**config.mk**
```make
export PLATFORM = asap7
export DESIGN_NAME = cache_mem_arbiter
export DESIGN_NICKNAME = d
export VERILOG_FILES = /design/src/rtl/cache_mem_arbiter.sv
export SDC_FILE = /design/constraint.sdc
export NUM_CORES = 1
export LEC_CHECK = 0
export ABC_CLOCK_PERIOD_IN_PS = 870
export BUFFER_PORTS_ARGS = -buffer_cell BUFx2_ASAP7_75t_R
export CORE_AREA = 1 1 50 50.2
export CORNER = WC
export CTS_CLUSTER_DIAMETER = 40
export DETAILED_ROUTE_END_ITERATION = 7
export DIE_AREA = 0 0 51 51.2
export GPL_TIMING_DRIVEN = 1
export PLACE_DENSITY_LB_ADDON = 0.1
export SLEW_MARGIN = 15
export SYNTH_ARGS = -nofsm -noshare
export SYNTH_HDL_FRONTEND = slang
export SYNTH_SLANG_ARGS = --single-unit
```
**constraint.sdc**
```tcl
# times in ps, capacitances in fF
create_clock -name clk -period 870 [get_ports clk]
set_clock_uncertainty 10 [all_clocks]
set_input_delay 0 -clock clk [delete_from_list [all_inputs] [get_ports clk]]
set_output_delay 0 -clock clk [all_outputs]
set_load 0.5 [all_outputs]
```
**src/rtl/cache_mem_arbiter.sv**
```systemverilog
// Round-robin arbiter putting I-cache and D-cache line traffic onto one physical-memory port.
// Optional performance counters are compiled in when ARB_PERF_CNT_EN is defined.
module cache_mem_arbiter #(
    parameter int unsigned ADDR_W = 32,
    parameter int unsigned LINE_W = 256
) (
    input  logic              clk,
    input  logic              rst,
    input  logic              i_pmem_read,
    input  logic [ADDR_W-1:0] i_pmem_address,
    output logic [LINE_W-1:0] i_pmem_rdata,
    output logic              i_pmem_resp,
    input  logic              d_pmem_read,
    input  logic              d_pmem_write,
    input  logic [ADDR_W-1:0] d_pmem_address,
    input  logic [LINE_W-1:0] d_pmem_wdata,
    output logic [LINE_W-1:0] d_pmem_rdata,
    output logic              d_pmem_resp,
    output logic              mem_read,
    output logic              mem_write,
    output logic [ADDR_W-1:0] mem_address,
    output logic [LINE_W-1:0] mem_wdata,
    input  logic [LINE_W-1:0] mem_rdata,
    input  logic              mem_resp,
    output logic [31:0]       perf_i_grants,
    output logic [31:0]       perf_d_grants,
    output logic [31:0]       perf_contention
);

    typedef enum logic [1:0] {IDLE, GRANT_I, GRANT_D, RECOVER} state_t;
    typedef enum logic {CLIENT_I, CLIENT_D} client_t;

    localparam logic [ADDR_W-1:0] LINE_MASK = {{(ADDR_W-5){1'b1}}, 5'b0};

    state_t  state;
    client_t last_grant;
    logic    i_req;
    logic    d_req;
    logic    grant_i;
    logic    grant_d;

    assign i_req = i_pmem_read;
    assign d_req = d_pmem_read | d_pmem_write;

    // On a tie the client that was not served last wins.
    always_comb begin
        grant_i = 1'b0;
        grant_d = 1'b0;
        if (state == IDLE) begin
            if (i_req && d_req) begin
                grant_d = (last_grant == CLIENT_I);
                grant_i = (last_grant == CLIENT_D);
            end else begin
                grant_i = i_req;
                grant_d = d_req;
            end
        end
    end

    always_ff @(posedge clk) begin
        if (rst) begin
            state       <= IDLE;
            last_grant  <= CLIENT_I;
            mem_read    <= 1'b0;
            mem_write   <= 1'b0;
            mem_address <= '0;
            mem_wdata   <= '0;
        end else begin
            case (state)
                IDLE: begin
                    if (grant_d) begin
                        state       <= GRANT_D;
                        mem_address <= d_pmem_address & LINE_MASK;
                        mem_wdata   <= d_pmem_wdata;
                        mem_write   <= d_pmem_write;
                        mem_read    <= ~d_pmem_write;
                    end else if (grant_i) begin
                        state       <= GRANT_I;
                        mem_address <= i_pmem_address & LINE_MASK;
                        mem_wdata   <= '0;
                        mem_write   <= 1'b0;
                        mem_read    <= 1'b1;
                    end
                end
                GRANT_I: begin
                    if (mem_resp) begin
                        state      <= RECOVER;
                        last_grant <= CLIENT_I;
                        mem_read   <= 1'b0;
                        mem_write  <= 1'b0;
                    end
                end
                GRANT_D: begin
                    if (mem_resp) begin
                        state      <= RECOVER;
                        last_grant <= CLIENT_D;
                        mem_read   <= 1'b0;
                        mem_write  <= 1'b0;
                    end
                end
                RECOVER: state <= IDLE;
                default: state <= IDLE;
            endcase
        end
    end

    // Responses are steered combinationally so the client sees them in the mem_resp cycle.
    assign i_pmem_resp  = ~rst && (state == GRANT_I) && mem_resp;
    assign d_pmem_resp  = ~rst && (state == GRANT_D) && mem_resp;
    assign i_pmem_rdata = (~rst && (state == GRANT_I)) ? mem_rdata : '0;
    assign d_pmem_rdata = (~rst && (state == GRANT_D)) ? mem_rdata : '0;

`ifdef ARB_PERF_CNT_EN
    always_ff @(posedge clk) begin
        if (rst) begin
            perf_i_grants   <= '0;
            perf_d_grants   <= '0;
            perf_contention <= '0;
        end else begin
            if (grant_i && (perf_i_grants != '1))
                perf_i_grants <= perf_i_grants + 32'd1;
            if (grant_d && (perf_d_grants != '1))
                perf_d_grants <= perf_d_grants + 32'd1;
            if ((state == IDLE) && i_req && d_req && (perf_contention != '1))
                perf_contention <= perf_contention + 32'd1;
        end
    end
`else
    assign perf_i_grants   = '0;
    assign perf_d_grants   = '0;
    assign perf_contention = '0;
`endif

endmodule

```
==> results.md, run 1 <==
- The areal power density over the cells is roughly 2700 nW/um^2.
- The highest ir drop seen on vdd is 1670 uV.
- The via count of the first global-routing pass was approximately 27000.
- The critical path data arrival time is 639 ps.
- Setup repair after global routing left no endpoint under its margin.
- The area added between synthesis and finish is 82.3%.
- The deepest level of the CTS H-tree is 1.
- The worst setup path is captured at an output port.
- Routability-driven placement finished with a final weighted congestion of approximately 0.6.
- The total inserted antenna cells is 0.
- Sequential elements use roughly 36% of the synthesized area.
- After detailed placement, the total cell area comes to 329 um^2.
- The critical path is of the flip-flop to output port type.
- At the pin with the least slew margin, the transition time is 247 ps.
- The number of failing hold endpoints at the final stage is 1.
- After technology mapping, the gate count stands at 2059.
- The first-pass GRT wire length is 22200 um.
- The highest clock rate is approximately 1.5 GHz.
- Summed over all failing endpoints, the final setup total negative slack is 0 ps.
- The core utilization of the finished layout is ~18%.
- Counting the buffers created by CTS gives 22.
- In this run the vertical extent of the chip is 51.2 um.
- In this run the worst hold path is classified as primary input to flip-flop.
- The delay contributed by the slowest stage of the critical path is between 100 and 150 ps.
- After global routing the overflow that remains totals 0.
- The final reports fail on negative hold slack.
- The detailed router placed 28600 vias in this run.
- Fill cells in the final layout number around 11000.
- TritonCTS built the clock tree.
- The largest buffer count on any clock path is 3.
- CTS saw 288 sinks.
- The root buffer selected by CTS is BUFx16f_ASAP7_75t_R.
- The number of remaining DRC errors is 0.
- The number of cells in the design after placement is 3707.
- STA puts the critical path data required time at between 800 and 900 ps.
- The buffers inserted during post-CTS setup optimization is 0.
- Once the floorplan was initialized, standard cells occupied 9.66% of the core.
- The via-per-instance ratio is 5.91.
- The worst setup path is launched from a flip-flop.
- The critical path goes through INVx1 -> AND3x1 -> BUFx5 -> AND2x2 -> BUFx2.
- After the first detailed-routing iteration, the DRC count stood at 482.
- The cell area that synthesis handed to floorplanning was 231 um^2.
- Entering global routing, the biggest net connects 85 pins.
- The die covers roughly 2600 um^2.
- After clock tree synthesis, the flow added hold-fix buffers numbering 751.
- The filler-free cell count of the finished design is 4833.
- The first TritonRoute pass finished after 4 iterations.
- Of all nets on the critical path, the largest fanout is 72.
- The number of antenna-violating nets in the routed design is 0.
- The count of warnings emitted by yosys is 1.
- After synthesis the netlist holds a flip-flop and latch count of 288.
- The insertion delay to the later sink of the worst-skew pair is 116 ps.
- The wire length per cell after detailed routing is between 3 and 4 um.
- The final-report max-slew violation count is 0.
- The placeable core region is 2390 um^2.
- During I/O placement, the number of pins put on the boundary was 1482.
- The static leakage power is 6610 nW.
- The count of different cell masters after synthesis is 23.
- A synthesized cell averages 0.112 um^2.
- The count of maximum capacitance violations is 0.
- Port buffering added 1370 buffers.
- The number of failing setup endpoints in the final timing report is 0.
- In this run the tightest slew margin relative to its limit is 22.9%.
- The layout cell share with drive strength beyond 1 is between 70 and 80%.
- Summed over all layers, the routed wires come to 17600 um.
- Global routing consumed, over all layers together, 7.60% of the routing resources.
- The post-DP HPWL is 14600 um.
- Once layout is done, the placed cells without fillers occupy 421 um^2.
- The post-cts repair resize count is 0.
- At the end of the flow, the number of nets in the layout was approximately 4900.
- The slowest stage cell on the critical path is DFFHQNx1_ASAP7_75t_R.
- The number of core rows is 181.
- The share of the cycle needed by the critical path after routing is around three quarters.
- The run finished, with violations left.
- The worst path needs 649 ps of the cycle, external delays included.
- The final hold slack is -0.409 ps.
- Measured along the x axis, the die boundary spans 51 um.
- The clock-pin slew of the registers on the worst-case setup and hold paths is 20 ps.
- Across all register-to-register paths, the minimum setup slack is 241 ps.
## per-stage QoR
stage,total power [mW],setup WS (ps)
5_1_grt,1.21,149
3_3_place_gp,0.709,288
6_report,1.16,221
2_1_floorplan,0.572,466
4_1_cts,1.14,181
3_5_place_dp,0.707,305
## layout by cell type (no fill, tap or decap), types with 2 or more instances in the layout
cell | synthesis | final
BUFx2_ASAP7_75t_R | 305 | 2479
AND2x2_ASAP7_75t_R | 798 | 798
INVx1_ASAP7_75t_R | 290 | 289
DFFHQNx1_ASAP7_75t_R | 288 | 288
AO32x1_ASAP7_75t_R | 256 | 256
TIELOx1_ASAP7_75t_R | 1 | 101
AO21x1_ASAP7_75t_R | 54 | 54
OA211x2_ASAP7_75t_R | 28 | 28
BUFx24_ASAP7_75t_R | 0 | 20
BUFx5_ASAP7_75t_R | 0 | 9
BUFx6f_ASAP7_75t_R | 3 | 7
OA21x2_ASAP7_75t_R | 6 | 6
AND3x1_ASAP7_75t_R | 6 | 6
BUFx16f_ASAP7_75t_R | 0 | 6
BUFx4f_ASAP7_75t_R | 2 | 5
AOI21x1_ASAP7_75t_R | 4 | 4
NAND2x1_ASAP7_75t_R | 3 | 3
OR3x1_ASAP7_75t_R | 3 | 3
INVx3_ASAP7_75t_R | 0 | 3
BUFx10_ASAP7_75t_R | 0 | 2
BUFx3_ASAP7_75t_R | 5 | 2
## synthesized netlist by cell type (all sizes together)
master  instances  share of area, %
NAND2           4              0.18
AOI211          1             0.076
AND2          798                30
NOR2            1             0.038
OR3             3              0.11
BUF           315                10
DFFHQN        288                36
AO32          256                13
OA21            6              0.27
AO211           1              0.10
INV           290               5.5
OAI21           1             0.051
AOI22           1             0.063
AOI21           4              0.20
TIELO           1             0.019
OA211          28               1.4
AND3            6              0.23
XOR2            1             0.069
AO21           54               2.0
## layer usage
metal / wire (um) / global-route usage, % / vias to the layer above
M7: 0 / 0 / -
M2: 5290 / 11.7 / 14600
M6: 0 / 0 / 0
M1: - / - / 11000
M4: 2170 / 5.35 / 875
M5: 2320 / 5.97 / 2
M3: 7810 / 14.8 / 2091
## path summary, 6_finish.rpt
kind | startpoint | end | cells past startpoint
setup reg to reg | state[0] | mem_wdata[59] | 7
hold / removal | d_pmem_wdata[77] | mem_wdata[77] | 5
setup / recovery | state[1] | d_pmem_rdata[34] | 5
hold reg to reg | mem_wdata[96] | mem_wdata[96] | 3
## worst max-delay path: cells and delay by family, from the launching register on
kind          cells  cell delay (ps)
simple gates      2              165
flops             1              121
buf+inv           3              187
## power breakdown
group | internal, mW | leakage (nW) | switching [mW]
logic | 0.244 | 5580 | 0.179
registers | 0.358 | 781 | 0.00886
clock network | 0.223 | 253 | 0.136
total | 0.824 | 6610 | 0.324
## layout make-up
type	count	area (um^2)	area share, %
Clock buffer	34	11.0	2.61
Clock inverter	6	1.02	0.243
Inverter	290	12.7	3.02
Multi-Input combinational cell	1165	111	26.3
Sequential cell	288	84.0	20.0
Tap cell	453	13.2	3.14
Tie cell	101	4.42	1.05
Timing Repair Buffer	2496	184	43.6
## sequential cells by signal, summed over array words and instances, names as in the netlist
signal	flops
mem_read	1
state	2
last_grant	1
mem_wdata	256
mem_write	1
mem_address	27
## cell families (layout without fill, tap and decap cells)
| family | count (synthesis) | count (layout) | synth area share, % |
|---|---|---|---|
| buf+inv | 605 | 2826 | 15.6 |
| flops | 288 | 288 | 36.4 |
| simple gates | 812 | 812 | 30.8 |
| compound gates | 352 | 352 | 17.1 |
| other cells | 1 | 101 | 0.0189 |
| xor+xnor | 1 | 1 | 0.0695 |
No activity file was read; power rests on OpenSTA's default activity.
==> inputs of run 2 (changes only) <==
ABC_CLOCK_PERIOD_IN_PS = 680   (was 870)
CORE_AREA = 1 1 50.2 50.4   (was 1 1 50 50.2)
DIE_AREA = 0 0 51.2 51.4   (was 0 0 51 51.2)
clock period = 680 ps   (was 870 ps; I/O delays follow)
==> run 2 against run 1 <==
  * The run now ends clean
  * Via count is 1.1% lower
  * Utilization decreased by 0.38 points
  * Flip-flop and latch count unchanged
  * Design area decreased by 1.2%
==> results.md, run 2 (synthesis results as in run 1) <==
- The flow ran to the end, and the final reports show no timing, DRC or antenna violations.
- After detailed routing, the number of vias per cell comes to just under 6.
- The post-DP HPWL is about 14000 um.
- After layout, the worst setup slack is roughly 50 ps.
- During I/O placement, the number of pins put on the boundary was 1482.
- The final period demand of the worst path is 630 ps.
- Buffers placed on the I/O ports in this run total roughly 1400.
- Clock tree synthesis inserted a total of 21 buffers.
- For this run, the share of the core covered by cells in the final layout is 17.2%.
- The final-report max-slew violation count is 0.
- For this design the static power due to leakage is 6480 nW.
- The wire length per cell after detailed routing is 3.65 um.
- Clock-pin slew was measured on the worst setup and hold paths at 23 ps.
- After detailed placement, the total cell area comes to between 300 and 400 um^2.
- The setup TNS after final layout is 0 ps.
- After global routing the overflow that remains totals 0.
- Entering global routing, the biggest net connects 103 pins.
- Setup repair after global routing could not meet its margin everywhere.
- The detail route stage leaves a number of antenna-violating nets equal to 0.
- In this run the worst hold path is classified as primary input to flip-flop.
- The overall die area is 2630 um^2.
- The overall via count from detail_route is 28300.
- The layout has around 11000 filler cells.
- The register with the most flip-flops in the layout has 256 of them.
- The number of core rows is 182.
- The most frequent standard cell in the layout excluding fill and tap cells is BUFx2_ASAP7_75t_R.
- The core region is 2410 um^2.
- The final hold slack is 0.988 ps.
- For the worst-skew pair, the clock arrives at the later sink with an insertion delay of 114 ps.
- The area added between synthesis and finish is 80.1%.
- At the end of the flow, the number of nets in the layout was around 4900.
- Across the VDD grid, the largest voltage drop is 1600 uV.
- Setup violations remaining at the end of the flow were counted as 0.
- For the pin with the worst max-slew slack, the measured transition is 248 ps.
- The number of cells in the design after placement is 3716.
- The largest buffer count on any clock path is 3.
- Registers take 84.0 um^2.
- The clock tree from TritonCTS is done.
- The startpoint type of the worst setup path is a flip-flop.
- Data on the critical path is required at its endpoint by 670 ps.
- The largest register by flop count is mem_wdata.
- The die boundary width is approximately 51 um.
- The vertical extent of the die is around 51 um.
- In this run the clock root is driven by a BUFx16f_ASAP7_75t_R.
- The library cells used most frequently in the layout, excluding fill and tap cells, are BUFx2_ASAP7_75t_R, AND2x2_ASAP7_75t_R, INVx1_ASAP7_75t_R.
- The headroom to the max-slew limit is 22.4%.
- The worst setup path is captured at an output port.
- The number of failing hold endpoints at the final stage is 0.
- The starting density of the core is 9.56%.
- The repair_antennas step left the layout with diodes totalling 0.
- In the global route stage, overall resource usage came out at under 10%.
- The finished layout holds 4758 standard cells, fillers aside.
- Summing all multi-input logic gate instances after layout gives ~110 um^2.
- The tree built by TritonCTS fans out to 288 sinks.
- The design area is 416 um^2.
- Across the run, the number of max-cap violations was 0.
- The length of the first detailed-routing pass in iterations is 4.
- The total length of routed wires is 17400 um.
- The path type of the worst setup path is flip-flop to output port.
- Static timing analysis puts the maximum clock frequency at 1.59 GHz.
- The via count of the first global-routing pass is between 20000 and 30000.
- In this run, the number of DRC markers left after iteration 0 of detailed routing was between 300 and 400.
- Power comes to 1.48 mW.
- The deepest level of the CTS H-tree is 1.
- The areal power density over the cells is 3570 nW/um^2.
- The first global-routing pass estimated about 22000 um of wire.
- Once the clock tree was built, the setup fixing pass inserted 0 buffers.
- The number of remaining DRC errors is 0.
- OpenSTA, run right after detailed placement, puts the worst setup slack at 150 ps.
- Of all nets on the critical path, the largest fanout is 62.
- In the final layout, the registers with the most flip-flops are mem_wdata (256), mem_address (27), state (2).
- The critical path data arrival time is 620 ps.
- Dividing the final minimum period by the clock period gives 92.6%.
- Of the cells placed in the final design, the portion with a size suffix greater than 1 is 76.6%.
- The placer's final routability congestion estimate is 0.599.
## run 2: cell types whose count changed in the layout (fill, tap and decap cells not counted), moves of 2 or more
| cell | before | now |
|---|---|---|
| BUFx4_ASAP7_75t_R | 0 | 2 |
| BUFx2_ASAP7_75t_R | 2479 | 2393 |
| BUFx6f_ASAP7_75t_R | 7 | 12 |
| BUFx3_ASAP7_75t_R | 2 | 4 |
| BUFx10_ASAP7_75t_R | 2 | 4 |
| BUFx16f_ASAP7_75t_R | 6 | 4 |
## run 2: what timing repair did
action,CTS,global route
resized for setup,0,5
endpoints found under the hold margin,288,66
setup endpoints to repair,0,143
hold buffers,753,250
## run 2: cell type report
class / instances / area share, %
Inverter: 290 / 3.06
Sequential cell: 288 / 20.2
Tie cell: 101 / 1.06
Timing Repair Buffer: 2420 / 42.8
Multi-Input combinational cell: 1165 / 26.7
Clock buffer: 33 / 2.77
Tap cell: 456 / 3.20
Clock inverter: 5 / 0.231
## run 2: final timing paths
kind | cells past startpoint | startpoint | slack [ps] | end
worst max-delay path | 5 | state[1] | 50 | d_pmem_rdata[210]
worst min-delay path | 5 | mem_resp | 1 | last_grant
worst max register to register | 7 | state[0] | 120 | mem_wdata[229]
worst min register to register | 3 | mem_wdata[93] | 112 | mem_wdata[93]
## run 2: per-layer routing
layer,GRT usage [%],wire [um],vias up
M1,-,-,10800
M2,12.3,5470,14400
M3,13.5,7180,2190
M4,5.32,2300,862
M5,6.30,2420,2
M6,0,0,2
M7,0,0,-
## run 2: power breakdown
group	total, mW	internal [mW]	leakage [nW]	switching (mW)
combinational	0.539	0.305	5440	0.228
sequential	0.470	0.458	781	0.0114
clock	0.474	0.300	265	0.174
total	1.48	1.06	6480	0.413
## run 2: critical path, cell delays in order (launching register included)
cell and delay [ps]:
DFFHQNx1_ASAP7_75t_R 120, INVx1_ASAP7_75t_R 43, AND3x1_ASAP7_75t_R 99, BUFx5_ASAP7_75t_R 105
AND2x2_ASAP7_75t_R 61, BUFx2_ASAP7_75t_R 31
==> inputs of run 3 (changes only) <==
CTS_BUF_LIST = BUFx4_ASAP7_75t_R BUFx8_ASAP7_75t_R   (was default)
==> run 3 against run 2 <==
  * Worst setup slack got worse by 9.2 ps
  * Register-to-register slack got worse by 3 ps
  * Sequential share of layout area fell by 0.71 points
  * Clock-buffer cell count rose by 33
  * Via count rose by 4.0%
  * Cell count rose by 5.3%
  * Clock power fell by 12%
  * Non-clock buffer count rose by 218
  * Flip-flop and latch count did not move
  * Combinational power rose by 5.8%
  * Die area did not move
  * Power fell by 1.9%
==> results.md, run 3 (synthesis results as in run 1) <==
- From synthesis to final layout, the design area changed by 86.7%.
- The worst hold path belongs to the class primary input to flip-flop.
- The largest register by flop count is mem_wdata.
- After floorplanning, the core was divided into between 150 and 200 placement rows.
- Once layout is complete, the cells apart from fillers number 5011.
- The headroom to the max-slew limit is 27.7%.
- After filler insertion, the fill cell instance count of the layout stands at 11400.
- The number of antenna diodes in the final layout is 0.
- The run finished with clean final reports.
- The delay contributed by the slowest stage of the critical path is between 100 and 150 ps.
- In this design, the largest share of critical-path delay is due to buffers and inverters.
- After detailed routing, the average wire length per cell comes to approximately 3.5 um.
- The number of failing hold endpoints at the final stage came to 0.
- The part of the power in registers is 32.3%.
- Along the worst path, the maximum fanout reaches 65.
- For the pin with the worst max-slew slack, the measured transition is 231 ps.
- The most common cell type on the critical path is BUFx6f_ASAP7_75t_R.
- The post-DP HPWL is about 14000 um.
- By startpoint and endpoint, the worst setup path is classified as flip-flop to output port.
- The switching power share of the total is 28.8%.
- The M2 demand-to-capacity share in global routing is 12.3%.
- The floorplan step defined a die boundary enclosing 2630 um^2.
- The M4 layer usage reported by global route is 5.63%.
- The slowest stage cell on the critical path is DFFHQNx2_ASAP7_75t_R.
- Post-CTS timing repair inserted 0 buffers for setup.
- The share of power burned in the clock network is between 20% and 30%.
- The deepest level of the CTS H-tree is 2.
- The worst path needs 639 ps of the cycle, external delays included.
- The critical path data arrival time is 629 ps.
- The power share of the combinational group is about two fifths.
- Setup repair after global routing could not meet its margin everywhere.
- The critical path depth is 6.
- Setup violations remaining at the end of the flow were counted as 0.
- The later pin in the worst-skew pair is clocked with a latency of 133 ps.
- The switching component of the power is 0.419 mW.
- Cells with a size suffix above 1 make up 77.9% of the layout.
- Measured in cells, the most critical reg-to-reg path has a length of 8.
- The capture instance of the worst register-to-register path is mem_wdata[109].
- The most frequent standard cell in the layout excluding fill and tap cells is BUFx2_ASAP7_75t_R.
- The most used routing layer in global routing is M3.
- The kind of capture point of the worst setup path is an output port.
- The via-per-instance ratio is 5.87.
- The congestion estimate from routability-driven global placement came to 0.599.
- After clock tree synthesis, the clock-pin slew on the worst setup and hold paths is roughly 23 ps.
- Leaving out fill and tap cells, the most frequent cells in the layout are BUFx2_ASAP7_75t_R, AND2x2_ASAP7_75t_R, INVx1_ASAP7_75t_R.
- The tree is rooted in a BUFx8_ASAP7_75t_R.
- The net count reported at finish is approximately 5100.
- The total length of routed wires is 17600 um.
- The via count of the first global-routing pass was 26600.
- The areal power density over the cells is around 3400 nW/um^2.
- The clock drives 288 sinks.
- 1482 I/O pins were placed.
- The beginning of the critical path is state[0].
- The critical path ends at i_pmem_rdata[14].
- The placeable core region is between 2000 and 2500 um^2.
- In the final layout, the registers with the most flip-flops are mem_wdata (256), mem_address (27), state (2).
- Global routing used 13.5% of the available M3 tracks.
- In this run, the number of DRC markers left after iteration 0 of detailed routing was 446.
- Cell internal power was estimated by the tool at just over 1 mW.
- The startpoint identified for the worst register-to-register timing path is state[1].
- The die boundary width is about 51 um.
- The total track usage is 7.55%.
- The final-report max-slew violation count was 0.
- The length of the first detailed-routing pass in iterations is 4.
- The maximum number of pins on one net before global-route repair is 103.
- The required time reported for the critical path endpoint is ~670 ps.
- The flip-flop count of the largest register after layout is 256.
- In this run the tool buffered the top-level ports with 1370 buffer cells.
- The final hold slack is 9.41 ps.
- The worst path buffer plus inverter count is 4.
- The worst-case IR drop observed on VDD is around 1000 uV.
- The first-pass GRT wire length is 22200 um.
- TritonCTS built the clock tree.
- The worst path uses 94.0% of the clock period.
- The initial utilization of the core area, before any placement, comes to around a tenth.
- The static leakage power is 6790 nW.
- The number of clock buffers inserted by TritonCTS is 44.
- For this run, design rule violations remaining after detail routing come to 0.
- The worst setup path is launched from a flip-flop.
- The number of placed instances, taps included, is 3716.
- The worst register-to-register path has a setup slack of 118 ps.
- The number of antenna-violating nets in the routed design is 0.
- Based on the critical path, the design can be clocked at up to 1.56 GHz.
- The overall via count from detail_route is approximately 29000.
- The vertical extent of the die is 51.4 um.
- The count of maximum capacitance violations is 0.
- The largest buffer count on any clock path is 3.
- Summed over all layers, the global routing overflow is 0.
- The critical path goes through INVx1 -> AND3x1 -> BUFx6f -> BUFx6f -> AND2x2 -> BUFx2.
==> run 3: cell count changes in the layout (fill, tap and decap cells not counted), sizes merged <==
cell,change
INV,+3
BUF,+251
CKINVDC,-1
==> run 3: worst min path at each step <==
| stage | start | endpoint | slack [ps] | cells after the start |
|---|---|---|---|---|
| finish | d_pmem_wdata[91] | mem_wdata[91] | 9 | 6 |
| global route | d_pmem_address[29] | mem_address[29] | 0.9 | 6 |
| CTS | d_pmem_wdata[166] | mem_wdata[166] | -94 | 3 |
| detailed placement | rst | mem_read | 25 | 2 |
| global placement | rst | mem_read | 24 | 2 |
| floorplan | rst | last_grant | -19 | 1 |
==> run 3: through the flow <==
stage | area [um^2] | util [%] | TNS (ps) | power [mW] | setup WS (ps)
after floorplan | 235 | - | 0 | 0.731 | 276
after global placement | 330 | 13.7 | 0 | 0.909 | 151
after detailed placement | 330 | 13.7 | 0 | 0.905 | 150
after CTS | 397 | 16.4 | -1.13 | 1.42 | -1.06
after global routing | 431 | 17.9 | -3.21 | 1.53 | -1.42
final | 431 | 17.9 | 0 | 1.45 | 40.9
==> run 3: per-layer routing <==
| layer | vias to the layer above | wire, um | part of all wire (%) |
|---|---|---|---|
| M7 | - | 0 | 0 |
| M1 | 11300 | - | - |
| M6 | 2 | 0 | 0 |
| M4 | 883 | 2310 | 13 |
| M2 | 15000 | 5530 | 32 |
| M5 | 8 | 2420 | 14 |
| M3 | 2162 | 7290 | 42 |
==> run 3: area by class of cell <==
| type | instances | area, um^2 | area share, % |
|---|---|---|---|
| Multi-Input combinational cell | 1165 | 111 | 25.7 |
| Clock inverter | 7 | 0.758 | 0.176 |
| Sequential cell | 288 | 84.0 | 19.5 |
| Inverter | 290 | 12.7 | 2.95 |
| Tap cell | 456 | 13.3 | 3.08 |
| Tie cell | 101 | 4.42 | 1.02 |
| Clock buffer | 66 | 10.9 | 2.53 |
| Timing Repair Buffer | 2638 | 194 | 45.0 |
==> run 3: timing repair <==
action	CTS	global route
gates resized for setup	6	9
setup endpoints to repair	107	298
hold endpoints to repair	288	101
hold buffers	759	462
gates cloned	0	0
pin swaps	0	0
==> run 3: power groups by stage <==
stage	logic, mW	clock network, mW	registers [mW]
2_1_floorplan	0.250	0	0.481
3_3_place_gp	0.426	0	0.483
3_5_place_dp	0.422	0	0.483
4_1_cts	0.519	0.431	0.470
5_1_grt	0.610	0.447	0.472
6_report	0.570	0.415	0.470
==> run 3: worst min-delay path, cell delays in order <==
cell and delay [ps]:
BUFx2_ASAP7_75t_R 27, BUFx2_ASAP7_75t_R 30, BUFx2_ASAP7_75t_R 28, AO32x1_ASAP7_75t_R 33
BUFx2_ASAP7_75t_R 26, AND2x2_ASAP7_75t_R 27
